--- config.mk ---
export PLATFORM = asap7
export DESIGN_NAME = branch_predict_resolve
export DESIGN_NICKNAME = d
export VERILOG_FILES = /design/src/rtl/branch_predict_resolve.sv
export SDC_FILE = /design/constraint.sdc
export NUM_CORES = 1
export LEC_CHECK = 0
export ABC_AREA = 1
export BUFFER_PORTS_ARGS = -buffer_cell BUFx2_ASAP7_75t_R
export CORE_MARGIN = 0.5
export CORE_UTILIZATION = 50
export CORNER = BC
export DETAILED_ROUTE_END_ITERATION = 16
export GPL_TIMING_DRIVEN = 0
export PLACE_DENSITY = 0.78
export SETUP_SLACK_MARGIN = 50.0
export SLEW_MARGIN = 20
export SYNTH_ARGS = -nofsm -noshare
export SYNTH_HDL_FRONTEND = slang
export SYNTH_SLANG_ARGS = --single-unit
--- constraint.sdc ---
# times in ps, capacitances in fF
create_clock -name clk -period 350 [get_ports clk]
set_input_delay 17.5 -clock clk [delete_from_list [all_inputs] [get_ports clk]]
set_output_delay 17.5 -clock clk [all_outputs]
set_load 5 [all_outputs]
--- src/rtl/branch_predict_resolve.sv ---
// Branch unit: the IF-stage BTB lookup is combinational, and the ID-stage resolve/flush is combinational.
// Predictor state and statistics update one clock edge after resolve; a stalled ID freezes all state and suppresses flush.
module branch_predict_resolve #(
  parameter int WORD_SIZE = 16,
  parameter int IDX_BITS  = 4,
  parameter int STAT_W    = 16
) (
  input  logic                 clk,
  input  logic                 reset_n,
  input  logic [WORD_SIZE-1:0] if_pc,
  output logic                 pred_taken,
  output logic [WORD_SIZE-1:0] pred_target,
  input  logic                 id_valid,
  input  logic                 id_stall,
  input  logic [WORD_SIZE-1:0] id_pc,
  input  logic [WORD_SIZE-1:0] id_a,
  input  logic [WORD_SIZE-1:0] id_b,
  input  logic [2:0]           id_branch_type,
  input  logic [WORD_SIZE-1:0] id_target,
  input  logic                 id_pred_taken,
  input  logic [WORD_SIZE-1:0] id_pred_target,
  output logic                 bcond,
  output logic                 flush,
  output logic [WORD_SIZE-1:0] redirect_pc,
  output logic [STAT_W-1:0]    n_branch,
  output logic [STAT_W-1:0]    n_mispredict
);

  localparam int ENTRIES = 1 << IDX_BITS;
  localparam int TAG_W   = WORD_SIZE - IDX_BITS;

  typedef struct packed {
    logic                 vld;
    logic [TAG_W-1:0]     tag;
    logic [WORD_SIZE-1:0] target;
    logic [1:0]           ctr;
  } btb_entry_t;

  btb_entry_t btb_q [ENTRIES];
  btb_entry_t btb_d [ENTRIES];
  logic [STAT_W-1:0] n_branch_q, n_branch_d;
  logic [STAT_W-1:0] n_mispredict_q, n_mispredict_d;

  logic [IDX_BITS-1:0] if_idx, id_idx;
  logic                if_hit, id_hit, is_branch, resolve;

  assign if_idx = if_pc[IDX_BITS-1:0];
  assign id_idx = id_pc[IDX_BITS-1:0];
  assign if_hit = btb_q[if_idx].vld && (btb_q[if_idx].tag == if_pc[WORD_SIZE-1:IDX_BITS]);
  assign id_hit = btb_q[id_idx].vld && (btb_q[id_idx].tag == id_pc[WORD_SIZE-1:IDX_BITS]);

  assign pred_taken  = if_hit && btb_q[if_idx].ctr[1];
  assign pred_target = if_hit ? btb_q[if_idx].target : if_pc + WORD_SIZE'(1);

  always_comb begin
    bcond     = 1'b0;
    is_branch = 1'b1;
    case (id_branch_type)
      3'd1:    bcond = (id_a != id_b);
      3'd2:    bcond = (id_a == id_b);
      3'd3:    bcond = !id_a[WORD_SIZE-1] && (id_a != '0);
      3'd4:    bcond = id_a[WORD_SIZE-1];
      3'd5:    bcond = 1'b1;
      default: is_branch = 1'b0;
    endcase
  end

  // reset_n gates resolve so a branch sitting in ID while reset is low can never flush
  assign resolve     = id_valid && !id_stall && is_branch && reset_n;
  assign flush       = resolve && ((bcond != id_pred_taken) ||
                                   (bcond && (id_target != id_pred_target)));
  assign redirect_pc = bcond ? id_target : id_pc + WORD_SIZE'(1);

  always_comb begin
    btb_d          = btb_q;
    n_branch_d     = n_branch_q;
    n_mispredict_d = n_mispredict_q;
    if (resolve) begin
      if (n_branch_q != {STAT_W{1'b1}}) n_branch_d = n_branch_q + STAT_W'(1);
      if (flush && (n_mispredict_q != {STAT_W{1'b1}}))
        n_mispredict_d = n_mispredict_q + STAT_W'(1);
      if (id_hit) begin
        if (bcond) begin
          if (btb_q[id_idx].ctr != 2'b11) btb_d[id_idx].ctr = btb_q[id_idx].ctr + 2'b01;
          btb_d[id_idx].target = id_target;
        end else if (btb_q[id_idx].ctr != 2'b00) begin
          btb_d[id_idx].ctr = btb_q[id_idx].ctr - 2'b01;
        end
      end else if (bcond) begin
        // allocate weakly-taken; a not-taken miss leaves the entry alone
        btb_d[id_idx].vld    = 1'b1;
        btb_d[id_idx].tag    = id_pc[WORD_SIZE-1:IDX_BITS];
        btb_d[id_idx].target = id_target;
        btb_d[id_idx].ctr    = 2'b10;
      end
    end
  end

  always_ff @(posedge clk or negedge reset_n) begin
    if (!reset_n) begin
      for (int i = 0; i < ENTRIES; i++) btb_q[i] <= '0;
      n_branch_q     <= '0;
      n_mispredict_q <= '0;
    end else begin
      for (int i = 0; i < ENTRIES; i++) btb_q[i] <= btb_d[i];
      n_branch_q     <= n_branch_d;
      n_mispredict_q <= n_mispredict_d;
    end
  end

  assign n_branch     = n_branch_q;
  assign n_mispredict = n_mispredict_q;

endmodule
==> impl_metrics.json <==
{
  "path_buf_inv": 5,
  "ys_types": 42,
  "cts_sinks": 528,
  "top_layer": "M6",
  "final_layout_size_suffix_gt1_share_pct": 28.6,
  "fmax_mhz": 2550,
  "pwr_density_cell_nw_per_um2": 8730,
  "violations": "negative setup slack",
  "cpMaxStageDelayCell": "AO22x1",
  "core_area_um2": 1020,
  "fin_crit_ps": 392,
  "antenna_left": 0,
  "internal_power_mw": 3.56,
  "post-route-cell-area_um2": 623,
  "die_area_um2": 1090,
  "ir_worst_vdd_mv": 7.34,
  "worst_clock_skew_ps": 11.3,
  "yosys_warnings": 1,
  "grt_start_max_net_pins": 97,
  "grt_usage_pct": 19.1,
  "cp-start-kind": "input pin",
  "drc_errors": 0,
  "ctsLongestPathBuffers": 3,
  "wl_m3_um": 8330,
  "fillers": 4954,
  "leakagePower_nw": 374,
  "slew_headroom_pct": 26.8,
  "synthFlopType": "DFFASRHQNx1",
  "cp_data_arrival_time_ps": 374,
  "cts_root_buffer": "BUFx8",
  "hold_viol": 0,
  "final_util_pct": 61.2,
  "p_sw_mw": 1.88,
  "rsz0062_at_grt": "true",
  "synth_area_um2": 513,
  "cts_buffers": 30,
  "nets": 5081,
  "gp_congestion": 0.646,
  "grt_pass1_vias": 36600,
  "route.m4.wl_um": 3920,
  "clk_latency_ps": 85,
  "slew_viol_final": 0,
  "die_h_um": 33.0,
  "post-route-period-util_pct": 112,
  "dp_slack_ps": -49.0,
  "wl_per_cell_um": 3.37,
  "worst_setup_path_end_kind": "output port",
  "wl_m2_um": 4850,
  "path_max_fanout": 10,
  "min_path_type": "in -> reg",
  "port_buffers": 142,
  "path_cells": "BUFx3 -> INVx3 -> NOR2x2 -> BUFx3 -> AO22x1 -> OAI21x1 -> AO21x1 -> AND3x1 -> NOR2x1 -> NAND2x1 -> NOR3x2 -> NAND2x2 -> BUFx6f -> NOR2x2 -> NOR2x1 -> BUFx3",
  "drt_iter0_markers": 1360,
  "tightest_slew_ps": 234,
  "finalSetupViolCount": 16,
  "grt-ovfl-total": 0,
  "status": "finished with violations",
  "antenna_cells": 0,
  "h-tree-depth": 1,
  "syn2layout_area_growth_pct": 21.3,
  "worst_slack_ps": -41.8,
  "die_x_um": 33.0,
  "grt_pass1_wl_um": 24400,
  "cts_tree": "built",
  "syn_avg_cell_area_um2": 0.130,
  "swShare_pct": 34.5,
  "path_clk_slew_ps": 17,
  "ys_seq_area_share_pct": 39.0,
  "vias_per_cell": 8.20,
  "dr.pass1.iters": 7,
  "syn_inst": 3954,
  "ys_seq_elements": 528,
  "combPwrFrac_pct": 26.6,
  "io_pins": 171,
  "instances_no_fill": 5297,
  "rows": 118,
  "vias": 43500,
  "cp_common_cell": "BUFx3",
  "dp_hpwl_um": 12000,
  "setup.worst_path.class": "in -> out",
  "max_cap_viol_count": 0,
  "placed_cell_area_um2": 561,
  "drt-total-wl_um": 17900,
  "initial_core_util_pct": 50.4,
  "place_inst": 4925,
  "seqPwrFrac_pct": 38.5,
  "slowest_delay_ps": 33,
  "p_clk_share_pct": 35.0,
  "critical_path.top_delay_family": "simple AND/OR/NAND/NOR gates",
  "cp_data_required_time_ps": 333,
  "synthArstFlopShare_pct": 100
}
==> cell usage after synthesis, drive strengths merged, types with 25 or more instances <==
| master | instances | share of area (%) |
|---|---|---|
| AND2 | 35 | 0.60 |
| AND3 | 34 | 0.58 |
| AO21 | 588 | 10 |
| AO22 | 31 | 0.79 |
| AO221 | 32 | 0.91 |
| AOI21 | 172 | 3.9 |
| BUF | 286 | 4.6 |
| DFFASRHQN | 528 | 39 |
| INV | 446 | 3.8 |
| NAND2 | 308 | 5.6 |
| NAND3 | 40 | 1.3 |
| NOR2 | 843 | 14 |
| NOR3 | 25 | 0.78 |
| OA21 | 190 | 3.8 |
| OAI21 | 229 | 5.2 |
| XOR2 | 69 | 2.2 |
==> worst register-to-register path, stage by stage, from the launching register on <==
cell and delay, ps:
DFFASRHQNx1 46, BUFx3 18, NOR2x1 9, OAI21x1 9, AOI21x1 14, NOR2x1 18
NAND2x1 15, XOR2x2 27, NOR2x1 9, NAND2x1 11, NOR2x1 12, NAND2x2 17
BUFx3 19, BUFx6f 17, NAND2x2 18, BUFx6f 28, NOR2x1 16, AO21x1 13
==> kinds of logic after synthesis <==
group                     Yosys count  share of synthesized area [%]
AOI/OAI and AO/OA                1306                           26.4
xor gates and xnor gates           84                           2.62
buffers and inverters             732                           8.39
DFF                               528                           39.0
other                               1                        0.00852
and+or+nand+nor                  1303                           23.6
==> power groups by stage <==
stage	registers, mW	clock network (mW)	logic (mW)
2_1_floorplan	2.12	0	1.02
6_report	2.09	1.90	1.44
3_3_place_gp	2.20	0	1.29
4_1_cts	2.09	1.88	1.37
5_1_grt	2.10	1.94	1.48
3_5_place_dp	2.13	0	1.31
==> final timing paths <==
kind                                             start                        to  slack [ps]  cells past startpoint
min in group asynchronous                      reset_n     btb_q[69]$_DFFE_PN0P_          12                      7
max in group asynchronous                      reset_n    btb_q[398]$_DFFE_PN0P_         139                      9
worst min register to register   btb_q[92]$_DFFE_PN0P_     btb_q[92]$_DFFE_PN0P_          40                      1
worst max register to register  btb_q[334]$_DFFE_PN0P_    btb_q[211]$_DFFE_PN0P_          14                     17
worst min-delay path                          id_stall  n_branch[14]$_DFFE_PN0P_           3                      8
worst max-delay path                          if_pc[1]            pred_target[0]         -42                     16
==> area by class of cell <==
type	count	area [um^2]	area share, %
buffer	286	29.5	4.74
clock buffer	45	12.1	1.94
clock inverter	11	1.74	0.279
inverter	446	20.3	3.25
multi-input combinational	2693	282	45.3
sequential	528	200	32.1
tap	296	8.63	1.39
tie	528	23.1	3.71
timing repair buffer	464	45.1	7.25
==> metal layers <==
metal,up-vias,GRT usage (%)
M6,0,0.0174
M5,60,4.43
M1,14300,-
M7,-,0
M4,596,10.0
M2,23300,42.3
M3,5205,37.3
==> state kept, by name, summed over array words and instances (netlist names) <==
signal and count:
btb_q 496, n_branch 16, n_mispredict 16
==> per-stage QoR <==
step	TNS (ps)	power, mW	hold WS, ps
2_1_floorplan	0	3.14	0.597
3_3_place_gp	-520054	3.49	34.0
3_5_place_dp	-9494	3.44	22.9
4_1_cts	-549	5.34	0.167
5_1_grt	-677	5.52	0.828
6_report	-605	5.43	3.46
==> layout by cell type (no fill, tap or decap), drive strengths merged <==
cell type  count
AOI22         10
AO21         588
NAND3         40
NOR3          25
XNOR2         15
OA21         190
OR2            6
AOI21        172
INV          454
OR5            3
AO221         32
NAND2        308
NOR2         843
TIEHI        528
OAI21        229
OA211         20
AND4           4
OR4            2
OR3            3
CKINVDC        3
OA22          20
BUF          795
AOI221         1
OAI22          3
AND3          34
AO22          31
AO32           4
DFFASRHQN    528
AND2          35
XOR2          69
OA221          6
==> what timing repair did <==
| item | CTS | global route |
|---|---|---|
| pin swaps | 58 | 43 |
| setup buffers | 108 | 63 |
| hold endpoints to repair | 468 | 0 |
| gates resized for setup | 328 | 168 |
| setup endpoints to repair | 294 | 549 |
| gates cloned | 36 | 6 |
| hold buffers | 103 | 0 |
Power figures use the tool's default switching activity.
